`src/rtl/uart_rx_controller.sv`:
```
// Receive-side sequencer for character_recovery: idle-line gating,
// FWFT character FIFO, frame-error resync and saturating error counters.
module uart_rx_controller #(
  parameter int OVERSAMPLING = 16,
  parameter int IDLE_BITS    = 10,
  parameter int RESET_CYCLES = 2,
  parameter int FIFO_DEPTH   = 4,
  parameter int COUNT_WIDTH  = 8
) (
  input  logic                   clk_i,
  input  logic                   rst_ni,
  input  logic                   en_i,
  input  logic                   rx_i,
  output logic                   rec_rst_o,
  input  logic [7:0]             rec_char_i,
  input  logic                   rec_valid_i,
  input  logic                   rec_frame_error_i,
  output logic [7:0]             data_o,
  output logic                   valid_o,
  input  logic                   ready_i,
  input  logic                   clear_counts_i,
  output logic [COUNT_WIDTH-1:0] frame_err_count_o,
  output logic [COUNT_WIDTH-1:0] overrun_count_o,
  output logic [1:0]             state_o
);

  localparam int IDLE_MAX = OVERSAMPLING * IDLE_BITS - 1;
  localparam int IW = (IDLE_MAX > 0) ? $clog2(IDLE_MAX + 1) : 1;
  localparam int HW = (RESET_CYCLES > 1) ? $clog2(RESET_CYCLES) : 1;
  localparam int PW = $clog2(FIFO_DEPTH);
  localparam int CW = PW + 1;

  typedef enum logic [1:0] {
    DISABLED   = 2'd0,
    HOLD_RESET = 2'd1,
    WAIT_IDLE  = 2'd2,
    RUN        = 2'd3
  } state_t;

  state_t          state_q, state_d;
  logic [HW-1:0]   hold_q, hold_d;
  logic [IW-1:0]   idle_q, idle_d;
  logic            fe_evt, push_req;

  always_comb begin
    state_d  = state_q;
    hold_d   = hold_q;
    idle_d   = idle_q;
    fe_evt   = 1'b0;
    push_req = 1'b0;
    if (!en_i) begin
      state_d = DISABLED;
    end else begin
      unique case (state_q)
        DISABLED: begin
          state_d = HOLD_RESET;
          hold_d  = HW'(RESET_CYCLES - 1);
        end
        HOLD_RESET: begin
          if (hold_q == '0) begin
            state_d = WAIT_IDLE;
            idle_d  = '0;
          end else begin
            hold_d = hold_q - 1'b1;
          end
        end
        WAIT_IDLE: begin
          if (!rx_i) idle_d = '0;
          else if (idle_q == IW'(IDLE_MAX)) state_d = RUN;
          else idle_d = idle_q + 1'b1;
        end
        RUN: begin
          // a frame error discards any character reported alongside it
          if (rec_frame_error_i) begin
            fe_evt  = 1'b1;
            state_d = HOLD_RESET;
            hold_d  = HW'(RESET_CYCLES - 1);
          end else begin
            push_req = rec_valid_i;
          end
        end
        default: state_d = DISABLED;
      endcase
    end
  end

  always_ff @(posedge clk_i or negedge rst_ni) begin
    if (!rst_ni) begin
      state_q   <= DISABLED;
      hold_q    <= '0;
      idle_q    <= '0;
      rec_rst_o <= 1'b1;
    end else begin
      state_q   <= state_d;
      hold_q    <= hold_d;
      idle_q    <= idle_d;
      rec_rst_o <= (state_d != RUN);
    end
  end

  assign state_o = state_q;

  logic [7:0]    mem [FIFO_DEPTH];
  logic [PW-1:0] wr_ptr, rd_ptr;
  logic [CW-1:0] count_q;
  logic          full, pop, push, ovr_evt;

  assign full    = (count_q == CW'(FIFO_DEPTH));
  assign valid_o = (count_q != '0);
  assign data_o  = valid_o ? mem[rd_ptr] : 8'h00;
  assign pop     = valid_o & ready_i;
  assign push    = push_req & (~full | pop);
  assign ovr_evt = push_req & full & ~pop;

  always_ff @(posedge clk_i) begin
    if (push) mem[wr_ptr] <= rec_char_i;
  end

  always_ff @(posedge clk_i or negedge rst_ni) begin
    if (!rst_ni) begin
      wr_ptr  <= '0;
      rd_ptr  <= '0;
      count_q <= '0;
    end else if (!en_i) begin
      wr_ptr  <= '0;
      rd_ptr  <= '0;
      count_q <= '0;
    end else begin
      if (push) wr_ptr <= wr_ptr + 1'b1;
      if (pop)  rd_ptr <= rd_ptr + 1'b1;
      unique case ({push, pop})
        2'b10:   count_q <= count_q + 1'b1;
        2'b01:   count_q <= count_q - 1'b1;
        default: count_q <= count_q;
      endcase
    end
  end

  always_ff @(posedge clk_i or negedge rst_ni) begin
    if (!rst_ni) begin
      frame_err_count_o <= '0;
      overrun_count_o   <= '0;
    end else if (clear_counts_i) begin
      frame_err_count_o <= '0;
      overrun_count_o   <= '0;
    end else begin
      if (fe_evt && !(&frame_err_count_o))
        frame_err_count_o <= frame_err_count_o + 1'b1;
      if (ovr_evt && !(&overrun_count_o))
        overrun_count_o <= overrun_count_o + 1'b1;
    end
  end

endmodule

```
`config.mk`:
```
export PLATFORM = asap7
export DESIGN_NAME = uart_rx_controller
export DESIGN_NICKNAME = d
export VERILOG_FILES = /design/src/rtl/uart_rx_controller.sv
export SDC_FILE = /design/constraint.sdc
export NUM_CORES = 1
export LEC_CHECK = 0
export ABC_AREA = 1
export BUFFER_PORTS_ARGS = -buffer_cell BUFx2_ASAP7_75t_R
export CORE_MARGIN = 0.5
export CORE_UTILIZATION = 49
export CORNER = BC
export CTS_CLUSTER_DIAMETER = 10
export CTS_CLUSTER_SIZE = 8
export DETAILED_ROUTE_END_ITERATION = 8
export PLACE_DENSITY_LB_ADDON = 0.3
export SLEW_MARGIN = 10
export SYNTH_ARGS = -nofsm -noshare
export SYNTH_HDL_FRONTEND = slang
export SYNTH_SLANG_ARGS = --single-unit
```
`constraint.sdc`:
```
# times in ps, capacitances in fF
create_clock -name clk_i -period 265 [get_ports clk_i]
set_input_delay 26.5 -clock clk_i [delete_from_list [all_inputs] [get_ports clk_i]]
set_output_delay 26.5 -clock clk_i [all_outputs]
set_load 10 [all_outputs]
```
`asap7_excerpts/config.mk`:
```
# From asap7/config.mk (excerpt)
# A value set with ?= is a default, which the design's own settings replace.
export DONT_USE_CELLS          = *x1p*_ASAP7* *xp*_ASAP7*
export DONT_USE_CELLS          += SDF* ICG*
export MIN_ROUTING_LAYER       ?= M2
export MIN_CLK_ROUTING_LAYER   ?= M4
export MAX_ROUTING_LAYER       ?= M7
```
`asap7_excerpts/tech.lef`:
```
# From asap7/lef/asap7_tech_1x_201209.lef (excerpt)
LAYER M1
  TYPE ROUTING ;
  DIRECTION VERTICAL ;
  PITCH 0.036 ;
  WIDTH 0.018 ;
END M1
LAYER M2
  TYPE ROUTING ;
  DIRECTION HORIZONTAL ;
  WIDTH 0.018 ;
  PITCH 0.045 0.036 ;
END M2
LAYER M3
  TYPE ROUTING ;
  DIRECTION VERTICAL ;
  PITCH 0.036 ;
  WIDTH 0.018 ;
END M3
LAYER M4
  TYPE ROUTING ;
  DIRECTION HORIZONTAL ;
  PITCH 0.048 ;
  WIDTH 0.024 ;
END M4
LAYER M5
  TYPE ROUTING ;
  DIRECTION VERTICAL ;
  PITCH 0.048 ;
  WIDTH 0.024 ;
END M5
LAYER M6
  TYPE ROUTING ;
  DIRECTION HORIZONTAL ;
  PITCH 0.064 ;
  WIDTH 0.032 ;
END M6
LAYER M7
  TYPE ROUTING ;
  DIRECTION VERTICAL ;
  PITCH 0.064 ;
  WIDTH 0.032 ;
  TYPE ROUTING ;
  DIRECTION VERTICAL ;
END M7
# From asap7/lef/asap7sc7p5t_28_R_1x_220121a.lef (excerpt)
SITE asap7sc7p5t
  CLASS CORE ;
  SIZE 0.054 BY 0.270 ;
END asap7sc7p5t
```
`asap7_excerpts/setRC.tcl`:
```
# From asap7/setRC.tcl (excerpt)
# kohm/um and fF/um, for estimates until the routed wires are extracted.
set_layer_rc -layer M2 -resistance 4.62311E-02 -capacitance 1.84542E-01
set_layer_rc -layer M3 -resistance 3.63251E-02 -capacitance 1.53955E-01
set_layer_rc -layer M4 -resistance 2.03083E-02 -capacitance 1.89434E-01
set_layer_rc -layer M5 -resistance 1.93005E-02 -capacitance 1.71593E-01
set_layer_rc -layer M6 -resistance 1.18619E-02 -capacitance 1.76146E-01
set_layer_rc -layer M7 -resistance 1.25311E-02 -capacitance 1.47030E-01
set_wire_rc -signal -resistance 3.23151E-02 -capacitance 1.73323E-01
set_wire_rc -clock -resistance 5.13971E-02 -capacitance 1.44549E-01
```
`asap7_excerpts/cells.lib`:
```
/* Parts of the Liberty data used for synthesis and timing (excerpt, values as in the source).
   Cells: for some kinds of gate, the type with the most instances after synthesis (run 1). It also
   covers part of the worst setup path after synthesis (run 1). Some of that path's arcs have their
   delay table, with only the index points near the path's slews and loads. Units and nominal
   conditions, the same in each file, are given once. Everything else is left out. */
/* asap7/lib/NLDM/asap7sc7p5t_AO_RVT_FF_nldm_211120.lib.gz */
library (asap7sc7p5t_AO_RVT_FF_nldm_211120) {
  delay_model : table_lookup;
  capacitive_load_unit (1,ff);
  leakage_power_unit : "1pW";
  time_unit : "1ps";
  voltage_unit : "1V";
  nom_temperature : 0;
  nom_voltage : 0.77;
  operating_conditions (PVT_0P77V_0C) {
    process : 1;
    temperature : 0;
    voltage : 0.77;
  }
  lu_table_template (delay_template_7x7_x1) {
    variable_1 : input_net_transition;
    variable_2 : total_output_net_capacitance;
  }
  cell (AO21x1_ASAP7_75t_R) {
    area : 0.08748;
    leakage_power () {
      value : 82.0151;
    }
    pin (Y) {
      direction : output;
      function : "(A1 * A2) + (B)";
    }
    pin (A1) {
      direction : input;
      capacitance : 0.620008;
    }
    pin (A2) {
      direction : input;
      capacitance : 0.634173;
    }
    pin (B) {
      direction : input;
      capacitance : 0.634463;
    }
  }
  cell (AOI21x1_ASAP7_75t_R) {
    area : 0.11664;
    pin (Y) {
      direction : output;
      function : "(!A1 * !B) + (!A2 * !B)";
      timing () {
        related_pin : "A1";
        timing_sense : negative_unate;
        timing_type : combinational;
        cell_fall (delay_template_7x7_x1) {
          index_1 ("5, 10");
          index_2 ("5.76, 11.52, 23.04");
          values ( \
            "16.4825, 28.006, 50.8797", \
            "17.986, 29.4438, 52.3248" \
          );
        }
      }
    }
    pin (A1) {
      direction : input;
      capacitance : 1.23979;
    }
    pin (A2) {
      direction : input;
      capacitance : 1.08977;
    }
    pin (B) {
      direction : input;
      capacitance : 1.24162;
    }
  }
}
/* asap7/lib/NLDM/asap7sc7p5t_INVBUF_RVT_FF_nldm_220122.lib.gz */
library (asap7sc7p5t_INVBUF_RVT_FF_nldm_211120) {
  lu_table_template (delay_template_7x7_x1) {
    variable_1 : input_net_transition;
    variable_2 : total_output_net_capacitance;
  }
  cell (INVx1_ASAP7_75t_R) {
    area : 0.04374;
    leakage_power () {
      value : 32.6162;
    }
    pin (Y) {
      direction : output;
      function : "!A";
    }
    pin (A) {
      direction : input;
      capacitance : 0.683716;
    }
  }
  cell (INVx5_ASAP7_75t_R) {
    area : 0.10206;
    pin (Y) {
      direction : output;
      function : "!A";
      timing () {
        related_pin : "A";
        timing_sense : negative_unate;
        timing_type : combinational;
        cell_rise (delay_template_7x7_x1) {
          index_1 ("40, 80");
          index_2 ("11.52, 23.04, 46.08");
          values ( \
            "19.1328, 27.262, 40.0194", \
            "25.7223, 36.6503, 53.0296" \
          );
        }
      }
    }
    pin (A) {
      direction : input;
      capacitance : 3.22842;
    }
  }
}
/* asap7/lib/NLDM/asap7sc7p5t_SIMPLE_RVT_FF_nldm_211120.lib.gz */
library (asap7sc7p5t_SIMPLE_RVT_FF_nldm_250407) {
  lu_table_template (delay_template_7x7) {
    variable_1 : input_net_transition;
    variable_2 : total_output_net_capacitance;
  }
  cell (AND3x1_ASAP7_75t_R) {
    area : 0.08748;
    pin (Y) {
      direction : output;
      function : "(A * B * C)";
      timing () {
        related_pin : "A";
        timing_sense : positive_unate;
        timing_type : combinational;
        cell_rise (delay_template_7x7) {
          index_1 ("20, 40");
          index_2 ("0.72, 1.44");
          values ( \
            "19.8466, 22.4517", \
            "23.2598, 25.891" \
          );
        }
      }
    }
    pin (A) {
      direction : input;
      capacitance : 0.653322;
    }
    pin (B) {
      direction : input;
      capacitance : 0.612447;
    }
    pin (C) {
      direction : input;
      capacitance : 0.645417;
    }
  }
  cell (NOR2x1_ASAP7_75t_R) {
    area : 0.08748;
    cell_leakage_power : 45.8729;
    leakage_power () {
      value : 45.8729;
    }
    pin (Y) {
      direction : output;
      function : "(!A * !B)";
      timing () {
        related_pin : "B";
        timing_sense : negative_unate;
        timing_type : combinational;
        cell_fall (delay_template_7x7) {
          index_1 ("10, 20, 40");
          index_2 ("0.72, 1.44");
          values ( \
            "7.09374, 9.07232", \
            "8.81029, 11.4265", \
            "11.1162, 14.5169" \
          );
        }
      }
    }
    pin (A) {
      direction : input;
      capacitance : 1.08944;
    }
    pin (B) {
      direction : input;
      capacitance : 1.10419;
    }
  }
}
/* asap7/lib/NLDM/asap7sc7p5t_SEQ_RVT_FF_nldm_220123.lib */
library (asap7sc7p5t_SEQ_RVT_FF_nldm_220123) {
  cell (DFFASRHQNx1_ASAP7_75t_R) {
    area : 0.37908;
    leakage_power () {
      value : 190.671;
    }
    pin (QN) {
      direction : output;
      function : "IQN";
    }
    pin (CLK) {
      direction : input;
      capacitance : 0.503152;
    }
    pin (D) {
      direction : input;
      capacitance : 0.623429;
    }
    pin (RESETN) {
      direction : input;
      capacitance : 0.802909;
    }
    pin (SETN) {
      direction : input;
      capacitance : 1.16446;
    }
    ff (IQN,IQNN) {
      clear : "!SETN";
      clocked_on : "CLK";
      next_state : "!D";
      preset : "!RESETN";
    }
  }
}
```
== Word level (Yosys, flattened, before mapping) ==
Memory sizes are Yosys's and may differ from the RTL's.
Cells that the tools add are included.

* Div/mod/pow operators: 0
* Eq/ne operators: 14
* Add/sub/neg operators: 8
* $mul: 0
* Order comparisons: 0
* Shift operators: 0
* Bitwise logic cells: 7
* Multiplexer cells: 32
* Reduce and logical (&&, ||, !) cells: 14

{| class="wikitable"
|+ Operator list
! cell !! count
|-
| two-way mux 8 bit || 8
|-
| adder 8 x 1 -> 8 bit, second input constant || 3
|-
| two-way mux 2 bit || 9
|-
| case mux 8 bit (2 select lines) || 1
|-
| AND reduction 8 bit || 2
|-
| two-way mux 1 bit || 10
|-
| == test 8 bit, second input constant || 1
|-
| case mux 2 bit (4 select lines) || 1
|-
| == test 2 bit, second input constant || 3
|-
| != test 2 bit, second input constant || 3
|-
| case mux 3 bit (2 select lines) || 1
|-
| nonzero test 2 bit || 3
|-
| nonzero test 3 bit || 2
|-
| adder 2 x 1 -> 2 bit, second input constant || 2
|-
| bitwise AND 1 bit || 4
|-
| == test 2 x 1 -> 1 bit, second input constant || 2
|-
| != test 2 x 1 -> 1 bit, second input constant || 2
|-
| AND reduction 4 bit || 1
|-
| adder 3 x 1 -> 3 bit, second input constant || 1
|-
| == test 3 bit, second input constant || 1
|-
| two-way mux 3 bit || 1
|-
| != test 3 x 1 -> 1 bit, second input constant || 1
|-
| != test 3 bit, second input constant || 1
|-
| case mux 1 bit (3 select lines) || 1
|-
| other kinds (8) || 11
|}

* Output and inout bits: 28
* Memory bits (writable): 32
* Register bits: 35
* Memories: 1
* Latch bits: 0
* Input port bits: 16
* Bits in read-only memories: 0
* Word-level logic and storage cells: 85

{| class="wikitable"
|+ Memories
! name !! depth !! width !! read ports !! clocked after memory_dff !! wr ports !! RTL line !! RTL
|-
| mem || 4 || 8 || 1 || 0 || 1 || 103 || <nowiki>logic [7:0] mem [FIFO_DEPTH];</nowiki>
|}

== Logic depth before layout (Yosys ltp) ==
Gate-level depths: netlist (run 1).

* Word-level depth: 8
* Depth in mapped cells: 9
* Mapped depth without buffers: 8

== Worst setup path before layout (run 1) ==
OpenSTA, ideal clock, no wires.

* Path kind: reg-to-reg
* Start point: register state_q[1] (netlist: state_o[1])
* End point: register idle_q[0]
* Stages on the path, launching flop included: 9
* Slack: 52.0 ps
* Arrival: 197.7 ps
* Clock period less this slack: 213.0 ps
* Path through: DFFASRHQNx1 -> INVx5 -> AND3x1 -> BUFx6f -> AND2x4 -> AOI21x1 -> NAND2x2 -> NOR2x1 -> AOI21x1

* Word-level cells in the longest chain between the ends: 3

{| class="wikitable"
|+ Ends and longest elaborated chain
! what !! RTL line !! RTL
|-
| start, declared || 40 || <nowiki>state_t state_q, state_d;</nowiki>
|-
| start signal, assigned || 94 || <nowiki>state_q <= state_d;</nowiki>
|-
| == test 2 bit / == test 2 x 1 -> 1 bit (equally long branches) || 54 || <nowiki>unique case (state_q)</nowiki>
|-
| != test 3 bit (no line), or another cell as far along || - ||
|-
| AND reduction 4 bit (no line) || - ||
|-
| end signal, assigned || 96 || <nowiki>idle_q <= idle_d;</nowiki>
|-
| end, declared || 42 || <nowiki>logic [IW-1:0] idle_q, idle_d;</nowiki>
|}

Parallel ways exist; a longest one is shown, timed or not.
A chain may end at the register's enable or synchronous reset.

== Worst setup path after layout (run 1) ==
* Start point: register rd_ptr[0]
* End point: output data_o[1]

* Word-level cells in the longest chain between the ends: 2

{| class="wikitable"
|+ Ends and longest elaborated chain
! what !! RTL line !! RTL
|-
| start, declared || 104 || <nowiki>logic [PW-1:0] wr_ptr, rd_ptr;</nowiki>
|-
| start signal, assigned || 130 || <nowiki>if (pop) rd_ptr <= rd_ptr + 1'b1;</nowiki>
|-
| memory read (4 x 8 bit) || - ||
|-
| two-way mux 8 bit || 110 || <nowiki>assign data_o = valid_o ? mem[rd_ptr] : 8'h00;</nowiki>
|-
| end, declared || 18 || <nowiki>output logic [7:0] data_o,</nowiki>
|}

No other way between the ends.

== Use of the excerpt's cells after synthesis (run 1) ==
{| class="wikitable"
|+ Cells by type
! library cell !! count !! area of all instances (um^2)
|-
| AO21x1 || 77 || 6.736
|-
| NOR2x1 || 61 || 5.336
|-
| INVx1 || 47 || 2.056
|-
| DFFASRHQNx1 || 35 || 13.268
|-
| AOI21x1 || 21 || 2.449
|-
| AND3x1 || 18 || 1.575
|-
| INVx5 || 1 || 0.102
|-
| other types (23) || 141 || 21.039
|-
| all cells || 401 || 52.561
|}

== Slew, load and delay along the worst setup path after synthesis (run 1) ==
OpenSTA, ideal clock, no wires.

* Path kind: reg-to-reg
* Launch clock arrival: 0.0 ps

{| class="wikitable"
|+ Arcs
! library cell !! pins !! edge in and out !! input slew (ps) !! fanout !! load (fF) !! arc delay (ps) !! output arrival (ps)
|-
| DFFASRHQNx1 || CLK->QN || rise->fall || 0.0 || 4 || 6.32 || 56.4 || 56.4
|-
| INVx5 || A->Y || fall->rise || 43.0 || 4 || 11.90 || 19.9 || 76.3
|-
| AND3x1 || A->Y || rise->rise || 24.9 || 1 || 1.33 || 22.9 || 99.2
|-
| BUFx6f || A->Y || rise->rise || 13.2 || 6 || 6.80 || 15.8 || 115.0
|-
| AND2x4 || A->Y || rise->rise || 10.3 || 1 || 1.22 || 13.7 || 128.7
|-
| AOI21x1 || A1->Y || rise->fall || 5.9 || 5 || 6.03 || 17.3 || 146.0
|-
| NAND2x2 || B->Y || fall->rise || 31.8 || 7 || 10.85 || 28.3 || 174.3
|-
| NOR2x1 || B->Y || rise->fall || 38.9 || 1 || 1.24 || 13.4 || 187.7
|-
| AOI21x1 || B->Y || fall->rise || 15.3 || 1 || 0.62 || 10.0 || 197.7
|}

* Arrival: 197.7 ps
* Data required time: 249.8 ps
* Slack: 52.0 ps

==> results of run 1 <==
-- worst min-delay path, stage by stage --
cell and delay [ps]:
BUFx2 10, BUFx2 15, AO21x1 15
-- cells by family (layout without fill, tap and decap cells) --
kind of cell / count (synthesis) / after routing
AO/OA/AOI/OAI: 124 / 124
buffers and inverters: 67 / 127
flip-flops: 67 / 67
AND/OR/NAND/NOR: 135 / 135
other: 1 / 35
XOR/XNOR: 7 / 7
-- sequential cells by signal, indices dropped and copies added, names as in the netlist --
signal and count:
rec_rst_o 1, rd_ptr 2, overrun_count_o 8, wr_ptr 2, state_o 2, count_q 3
idle_q 8, hold_q 1, frame_err_count_o 8, mem 32
-- worst paths after layout --
kind | startpoint | to | slack (ps) | cells after the start
worst max register to register | state_o[1] | overrun_count_o[1] | 42 | 7
min in group asynchronous | rst_ni | frame_err_count_o[2] | 5 | 2
worst min-delay path | rec_char_i[5] | mem[2][5] | 3 | 3
worst max-delay path | rd_ptr[0] | data_o[1] | 17 | 5
max in group asynchronous | rst_ni | rec_rst_o | 212 | 2
worst min register to register | hold_q | hold_q | 40 | 1
-- power by group through the flow --
stage	sequential, mW	combinational [mW]	clock [mW]
after floorplan	0.405	0.412	0
after global placement	0.413	0.457	0
after detailed placement	0.414	0.462	0
after CTS	0.402	0.466	0.291
after global routing	0.405	0.482	0.302
final	0.402	0.464	0.288
-- cell type report --
| type | instances | area, sq um |
|---|---|---|
| tie cells | 35 | 1.531 |
| clock buffers | 10 | 1.094 |
| well taps | 76 | 2.216 |
| flip-flops and latches | 67 | 22.60 |
| fillers | 578 | 44.56 |
| clock inverters | 6 | 1.050 |
| multi-input cells | 266 | 25.84 |
| inverters | 49 | 2.274 |
| repair buffers | 62 | 4.666 |
-- through the flow --
| step | worst slack, ps | hold slack [ps] | instance area [sq um] |
|---|---|---|---|
| floorplan | 52.05 | 0.7083 | 54.05 |
| global placement | 51.16 | 39.73 | 58.12 |
| detailed placement | 47.72 | 39.43 | 58.12 |
| CTS | 6.756 | 2.777 | 61.21 |
| global route | 6.407 | 0.7341 | 61.27 |
| finish | 17.17 | 3.102 | 61.27 |
-- repair_timing --
item | in CTS | in global routing
gates resized for setup | 0 | 1
hold buffers | 13 | 0
setup buffers | 0 | 0
hold endpoints to repair | 71 | 0
setup endpoints to repair | 0 | 7
-- per-layer routing --
layer	vias to the layer above	routed length, um	GRT usage, %
M1	1435	-	-
M6	0	0	0
M3	140	451	18.35
M5	0	23	3.138
M4	35	56	2.207
M2	1913	338	19.74
M7	-	0	0
-- placed cells by master, fill, tap and decap left out --
master        Yosys  final
OA211x2           2      2
INVx1            47     47
BUFx2             6     65
BUFx3             4      5
AND3x1           18     18
NOR3x1            2      2
AND4x1            1      1
INVx6             1      3
AND4x2            1      1
INVx5             1      2
AND2x2           11     11
AND2x4            1      1
NOR2x1           61     60
AO21x1           77     77
AOI21x1          21     21
XOR2x2            6      6
BUFx6f            5      1
DFFASRHQNx1      35     35
NOR2x2            2      3
CKINVDCx5p33      0      2
TIEHIx1           1     35
OA21x2            4      4
NAND3x1           2      2
OR2x2             1      1
OAI22x1           2      2
INVx3             0      1
XNOR2x2           1      1
NAND2x1          33     33
BUFx24            0      1
DFFHQNx1         32     32
OAI21x1          18     18
NAND2x2           2      2
==> flow_summary.ini, run 1 <==
[outcome]
status = completed

[placement]
portBuffers = 43
gp_congestion = 0.5445
placed_cells = 542
dp_hpwl_um = 615.6

[finish]
drive_gt1_share_pct = 22.63
antennaDiodeCount = 0
finalNonFillerCells = 571
utilization_pct = 57.89
area_delta_synth_final_pct = 16.56
nets = 506

[worst_setup_path]
worstPathCellList = INVx1 > AO21x1 > AO21x1 > AOI21x1 > BUFx2
crit_family = buffers and inverters
slowest_stage = DFFASRHQNx1
cp-start-kind = register
crit_buf_inv = 2
end_kind = output pin
max_stage_delay_ps = 47
worst-path-max-fanout = 18
crit_arrival_ps = 221
path_class = reg -> out
cp_common_cell = AO21x1
cp_data_required_time_ps = 239

[power]
finalPower_mw = 1.154
p_sw_mw = 0.5116
swShare_pct = 44.34
clock_power_share_pct = 25.0
internal_power_mw = 0.6422
pwr-share-seq_pct = 34.8
irDropWorstVdd_uv = 8881
powerDensity_nw_per_um2 = 18830
combPwrFrac_pct = 40.2
p_leak_nw = 32.39

[synthesis]
syn_avg_cell_area_sq_um = 0.1311
synthFlopType = DFFASRHQNx1
synthTopCellsByCount = AO21x1 (77), NOR2x1 (61), INVx1 (47), DFFASRHQNx1 (35), NAND2x1 (33)
synth_comb_area_leader = simple AND/OR/NAND/NOR gates
yosys_warnings = 1
synthAdderAreaFrac_pct = 0
yosysUniqueCellTypes = 30
synth_seq_cells = 67
synthTopCellsByArea = DFFASRHQNx1 (25%), DFFHQNx1 (18%), AO21x1 (13%), NOR2x1 (10%), NAND2x1 (5.5%)
yosysTopAreaCell = DFFASRHQNx1
ys_seq_area_share_pct = 43.00
synth-async-reset-ratio_pct = 52.24
synthCells = 401
netlist.area_leader.share_pct = 25.24
synth-compound-area-share_pct = 23.25
syn_area_sq_um = 52.56
synth_most_common_cell = AO21x1
synth_simple_gate_area_share_pct = 23.66
synth_xor_area_share_pct = 2.136

[routing]
drtPass1Iterations = 3
ant_nets = 0
vias = 3523
routed_wl_um = 870
drc_errors = 0
first_iter_violations = 54
vias_per_cell = 6.170
avgRoutedWirePerCell_um = 1.524

[sta]
finalCritPeriodShare_pct = 93.52
setup_viol = 0
maxSlewHeadroom_pct = 63.42
tightest_slew_ps = 117.0
rsz0062_at_grt = no
slew_violations = 0
skew_ps = 5.077
tns_ps = 0
finalHoldViolCount = 0
period_needed_ps = 247.8
fmax_mhz = 4035

[clock_tree]
cts.sinks = 67
cts-root-buf = BUFx2
cts_max_level = 3
clock_path_buffers = 2
insertion_delay_ps = 49
clk_pin_slew_ps = 33
cts_tree = built
numCtsBuffers = 9

[global_route]
grt_pass1_wl_um = 1447
grt_max_degree = 36
grt_pass1_vias = 3336
grt_overflow = 0
track_usage_pct = 8.877

[die]
io_pins = 44
dieHeight_um = 11.36
die_width_um = 11.36
core_area_sq_um = 105.8
num_rows = 38
dieArea_sq_um = 129.0
start_util_pct = 49.67

[min_path]
hold_path.class = in -> reg

[flow_run]
max_cap_violations = 0
Note: power is estimated with default switching activity, not from simulation.
==> run 2, diff against run 1 <==
--- a/config.mk
+++ b/config.mk
@@ -5,7 +5,6 @@
 export SDC_FILE = /design/constraint.sdc
 export NUM_CORES = 1
 export LEC_CHECK = 0
-export ABC_AREA = 1
 export BUFFER_PORTS_ARGS = -buffer_cell BUFx2_ASAP7_75t_R
 export CORE_MARGIN = 0.5
 export CORE_UTILIZATION = 49
==> flow_summary.ini, run 2 <==
[placement]
postPlaceCellArea_sq_um = 57.26
placed_cells = 528
gp_congestion = 0.5287
dp_slack_ps = 31.61
dp_hpwl_um = 575.8
portBuffers = 43

[worst_setup_path]
cp_data_required_time_ps = 239
cp-start-kind = register
regToRegSetupSlack_ps = 30
worstPathCellList = INVx1 > OR3x1 > OA21x2 > BUFx2
r2r_cells = 6
max_stage_delay_ps = 58
r2r_start = state_o[1]
end_kind = output pin
path_class = reg -> out
r2r_end = mem[3][1]
slowest_stage = DFFASRHQNx1
worst-path-max-fanout = 11
crit_arrival_ps = 224

[finish]
fin_area_sq_um = 59.79
antennaDiodeCount = 0
nFillCells = 556
layout_commonest_cell = BUFx2
area_delta_synth_final_pct = 15.23
final_cell_mix = BUFx2 (67), NAND2x1 (64), INVx1 (57), OA21x2 (43)
finalNonFillerCells = 556
nets = 493
drive_gt1_share_pct = 34.02
largest_register = mem
largest_reg_flops = 32

[clock_tree]
cts-root-buf = BUFx2
cts.sinks = 67
cts_max_level = 3
insertion_delay_ps = 46
cts_setup_buffers = 0
cts_tree = built
cts_resized = 0
numCtsBuffers = 9
clock_path_buffers = 2
clk_pin_slew_ps = 26

[die]
start_util_pct = 50.89
io_pins = 44
dieHeight_um = 11.29
num_rows = 37
dieArea_sq_um = 127.5
die_width_um = 11.29
core_area_sq_um = 102.0

[synthesis]
yosys_warnings = 1
yosysTopAreaCell = DFFASRHQNx1
syn_avg_cell_area_sq_um = 0.1324
synth_seq_cells = 67
synth-async-reset-ratio_pct = 52.24
ys_seq_area_share_pct = 43.55
synthTopCellsByArea = DFFASRHQNx1 (26%), DFFHQNx1 (18%), NAND2x1 (11%), OA21x2 (8.5%), OA211x2 (4.9%)
synth_most_common_cell = NAND2x1
synthCells = 392
synthFlopType = DFFASRHQNx1
netlist.area_leader.share_pct = 25.57
yosysUniqueCellTypes = 28
syn_area_sq_um = 51.89
synthTopCellsByCount = NAND2x1 (64), INVx1 (57), OA21x2 (43), DFFASRHQNx1 (35), DFFHQNx1 (32)

[sta]
skew_ps = 4.368
tightest_slew_ps = 119.2
tns_ps = 0
setup_viol = 0
fmax_mhz = 3996
maxSlewHeadroom_pct = 62.75
finalHoldViolCount = 0
setup_ws_ps = 14.74
finalCritPeriodShare_pct = 94.44
period_needed_ps = 250.3
slew_violations = 0
rsz0062_at_grt = no

[power]
powerDensity_nw_per_um2 = 12940
finalPower_mw = 0.7735
irDropWorstVdd_uv = 4290
p_leak_nw = 34.29

[global_route]
grt_max_degree = 36
grt_pass1_vias = 3220
grt_overflow = 0
track_usage_pct = 8.524
grt_pass1_wl_um = 1385

[routing]
routed-wl-m4_um = 67
wl_m3_um = 406
first_iter_violations = 68
vias = 3615
vias_per_cell = 6.502
ant_nets = 0
routed_wl_um = 831
drtPass1Iterations = 3
avgRoutedWirePerCell_um = 1.495
drc_errors = 0
wl_m2_um = 329

[flow_run]
max_cap_violations = 0

[min_path]
hold_path.class = in -> async

[outcome]
status = completed
[run 2: what timing repair did]
item / in CTS / in global routing
endpoints found under the setup margin: 0 / 0
hold buffers: 12 / 0
endpoints found under the hold margin: 52 / 0
[run 2: worst max path at each step]
stage	cells after the start	endpoint	startpoint	slack [ps]
global route	4	data_o[7]	count_q[0]	4
CTS	4	data_o[7]	count_q[0]	14
finish	4	data_o[7]	count_q[0]	15
global placement	6	mem[1][1]	state_o[0]	34
detailed placement	6	mem[1][6]	state_o[1]	32
floorplan	6	idle_q[1]	state_o[0]	40
[run 2: logic make-up (layout without fill, tap and decap cells)]
logic type / after synthesis / after routing / synth area share (%)
flops: 67 / 67 / 43.55
buf+inv: 79 / 135 / 8.710
xor+xnor: 8 / 8 / 2.557
other cells: 1 / 35 / 0.08429
compound gates: 92 / 92 / 19.75
simple gates: 145 / 145 / 25.34
[run 2: worst max-delay path, delay by kind of cell, from the launching register on]
family | cells | cell delay, ps
buffers and inverters | 2 | 45
and+or+nand+nor | 1 | 48
DFF | 1 | 58
AOI/OAI and AO/OA | 1 | 24
[run 2: final cells by class]
| cell class | instances | area, sq um | area share [%] |
|---|---|---|---|
| Sequential cell | 67 | 22.60 | 37.80 |
| Tie cell | 35 | 1.531 | 2.560 |
| Inverter | 57 | 2.493 | 4.170 |
| Tap cell | 74 | 2.158 | 3.609 |
| Multi-Input combinational cell | 245 | 24.73 | 41.36 |
| Clock buffer | 16 | 1.662 | 2.780 |
| Timing Repair Buffer | 62 | 4.622 | 7.730 |
[run 2: report_power, final]
part / switching [mW] / internal [mW] / total [mW]
Clock: 0.135 / 0.136 / 0.271
Combinational: 0.0704 / 0.0704 / 0.141
Sequential: 0.0267 / 0.335 / 0.362
[run 2: metal layers]
layer	GRT usage [%]	vias to the layer above	share of wire [%]
M1	-	1441	-
M4	2.327	42	8.1
M5	3.377	0	3.4
M6	0	0	0
M7	0	-	0
M2	19.79	1958	40
M3	16.43	174	49
[run 2: per-stage QoR]
stage | hold WS, ps | util, %
floorplan | 0.7083 | -
global route | 4.474 | 58.64
global placement | 39.70 | 56.16
CTS | 6.029 | 58.64
finish | 6.410 | 58.64
detailed placement | 40.40 | 56.16
==> run 3, diff against run 2 <==
--- a/config.mk
+++ b/config.mk
@@ -6,13 +6,14 @@
 export NUM_CORES = 1
 export LEC_CHECK = 0
 export BUFFER_PORTS_ARGS = -buffer_cell BUFx2_ASAP7_75t_R
-export CORE_MARGIN = 0.5
+export CORE_MARGIN = 1
 export CORE_UTILIZATION = 49
 export CORNER = BC
 export CTS_CLUSTER_DIAMETER = 10
 export CTS_CLUSTER_SIZE = 8
 export DETAILED_ROUTE_END_ITERATION = 8
 export PLACE_DENSITY_LB_ADDON = 0.3
+export RECOVER_POWER = 50
 export SLEW_MARGIN = 10
 export SYNTH_ARGS = -nofsm -noshare
 export SYNTH_HDL_FRONTEND = slang
==> flow_summary.ini, run 3 (synthesis results as in run 2) <==
[die]
io_pins = 44
core_area_sq_um = 102.5
num_rows = 37
die_width_um = 12.29
dieHeight_um = 12.29
start_util_pct = 50.63
dieArea_sq_um = 151.0

[finish]
largest_reg_flops = 32
drive_gt1_share_pct = 33.75
nFillCells = 545
nets = 492
antennaDiodeCount = 0
utilization_pct = 57.89
largest_register = mem
layout_commonest_cell = BUFx2
area_delta_synth_final_pct = 14.36
final_cell_mix = BUFx2 (66), NAND2x1 (64), INVx1 (57), OA21x2 (43)

[sta]
tns_ps = 0
tightest_slew_ps = 116.1
setup_ws_ps = 15.37
slew_violations = 0
finalCritPeriodShare_pct = 94.20
setup_viol = 0
maxSlewHeadroom_pct = 63.71
period_needed_ps = 249.6
skew_ps = 4.352
finalHoldViolCount = 0
timing.hold.ws_ps = 6.445
rsz0062_at_grt = no
fmax_mhz = 4006

[flow_run]
max_cap_violations = 0

[worst_setup_path]
max_stage_delay_ps = 59
cp_data_required_time_ps = 239
slowest_stage = DFFASRHQNx1
crit_arrival_ps = 223
end_kind = output pin
regToRegSetupSlack_ps = 27
crit_family = flip-flops
r2r_end = mem[2][6]
worstPathCellList = INVx1 > OR3x1 > OA21x2 > BUFx2
r2r_cells = 6
worst-path-max-fanout = 11
path_class = reg -> out
cp-start-kind = register
crit_buf_inv = 2
r2r_start = state_o[1]

[clock_tree]
numCtsBuffers = 9
cts_tree = built
cts_max_level = 3
insertion_delay_ps = 46
clk_pin_slew_ps = 26
cts.sinks = 67
cts_setup_buffers = 0
hold_buffers = 11
cts_resized = 0
cts-root-buf = BUFx2
clock_path_buffers = 2

[power]
p_leak_nw = 33.79
finalPower_mw = 0.7287
irDropWorstVdd_uv = 4924
powerDensity_nw_per_um2 = 12280

[outcome]
status = completed

[global_route]
grt_util_m4_pct = 3.058
grt_max_degree = 36
grt_pass1_vias = 3323
track_usage_pct = 7.444
grt_overflow = 0
grt_util_m2_pct = 17.82
busiest_layer = M2
grt_pass1_wl_um = 1480
use_m3_pct = 13.70

[routing]
avgRoutedWirePerCell_um = 1.596
wl_m2_um = 359
first_iter_violations = 84
vias = 3640
ant_nets = 0
vias_per_cell = 6.570
wl_m3_um = 417
drtPass1Iterations = 4
drc_errors = 0
routed_wl_um = 884
routed-wl-m4_um = 84

[placement]
gp_congestion = 0.5259
dp_slack_ps = 30.15
portBuffers = 43
dp_hpwl_um = 617.3

[min_path]
hp-start = rec_frame_error_i
hold_path.class = in -> reg
min_to = state_o[1]
min_path_cells = 3
[run 3: cell types whose count changed in the layout (fill, tap and decap cells not counted)]
cell    change
BUFx12      +1
BUFx2       -1
BUFx24      -1
BUFx3       -1
BUFx4f      -2
INVx3       +2
[run 3: how the worst max path moves through the flow]
stage                          start        end  slack, ps  cells past startpoint
after floorplan           state_o[0]  idle_q[1]         40                      6
after global placement    state_o[1]  mem[2][0]         33                      6
after detailed placement  state_o[1]  mem[1][7]         30                      6
after CTS                 count_q[0]  data_o[7]         14                      4
after global routing      count_q[0]  data_o[7]          6                      4
final                     count_q[0]  data_o[5]         15                      4
[run 3: stage by stage]
step,std cells,area [sq um]
6_report,554,59.34
5_1_grt,554,59.34
4_1_cts,553,59.27
3_5_place_dp,527,57.17
3_3_place_gp,527,57.17
2_1_floorplan,426,53.38
[run 3: worst register-to-register path, stage delays in order (launching register included)]
cell and delay, ps:
DFFASRHQNx1 56, OR2x2 28, OR4x2 52, OR4x1 34, BUFx3 26, NAND2x1 17
OA21x2 17
[run 3: power breakdown]
group	internal (mW)	switching, mW	leakage, nW
clock network	0.0929	0.132	0.892
registers	0.335	0.0273	7.69
logic	0.0703	0.0707	25.2
total	0.498	0.230	33.8
[run 3: cell type report]
cell class | count | area, sq um | area share, %
Timing Repair Buffer | 61 | 4.534 | 7.641
Tie cell | 35 | 1.531 | 2.580
Clock inverter | 2 | 0.1458 | 0.2457
Sequential cell | 67 | 22.60 | 38.08
Tap cell | 74 | 2.158 | 3.636
Clock buffer | 13 | 1.152 | 1.941
Multi-Input combinational cell | 245 | 24.73 | 41.67
Inverter | 57 | 2.493 | 4.201
[run 3: layer usage]
layer / vias up / part of all wire [%]
M7: - / 0
M6: 0 / 0
M5: 0 / 2.5
M4: 29 / 9.5
M3: 189 / 47
M2: 1986 / 41
M1: 1436 / -
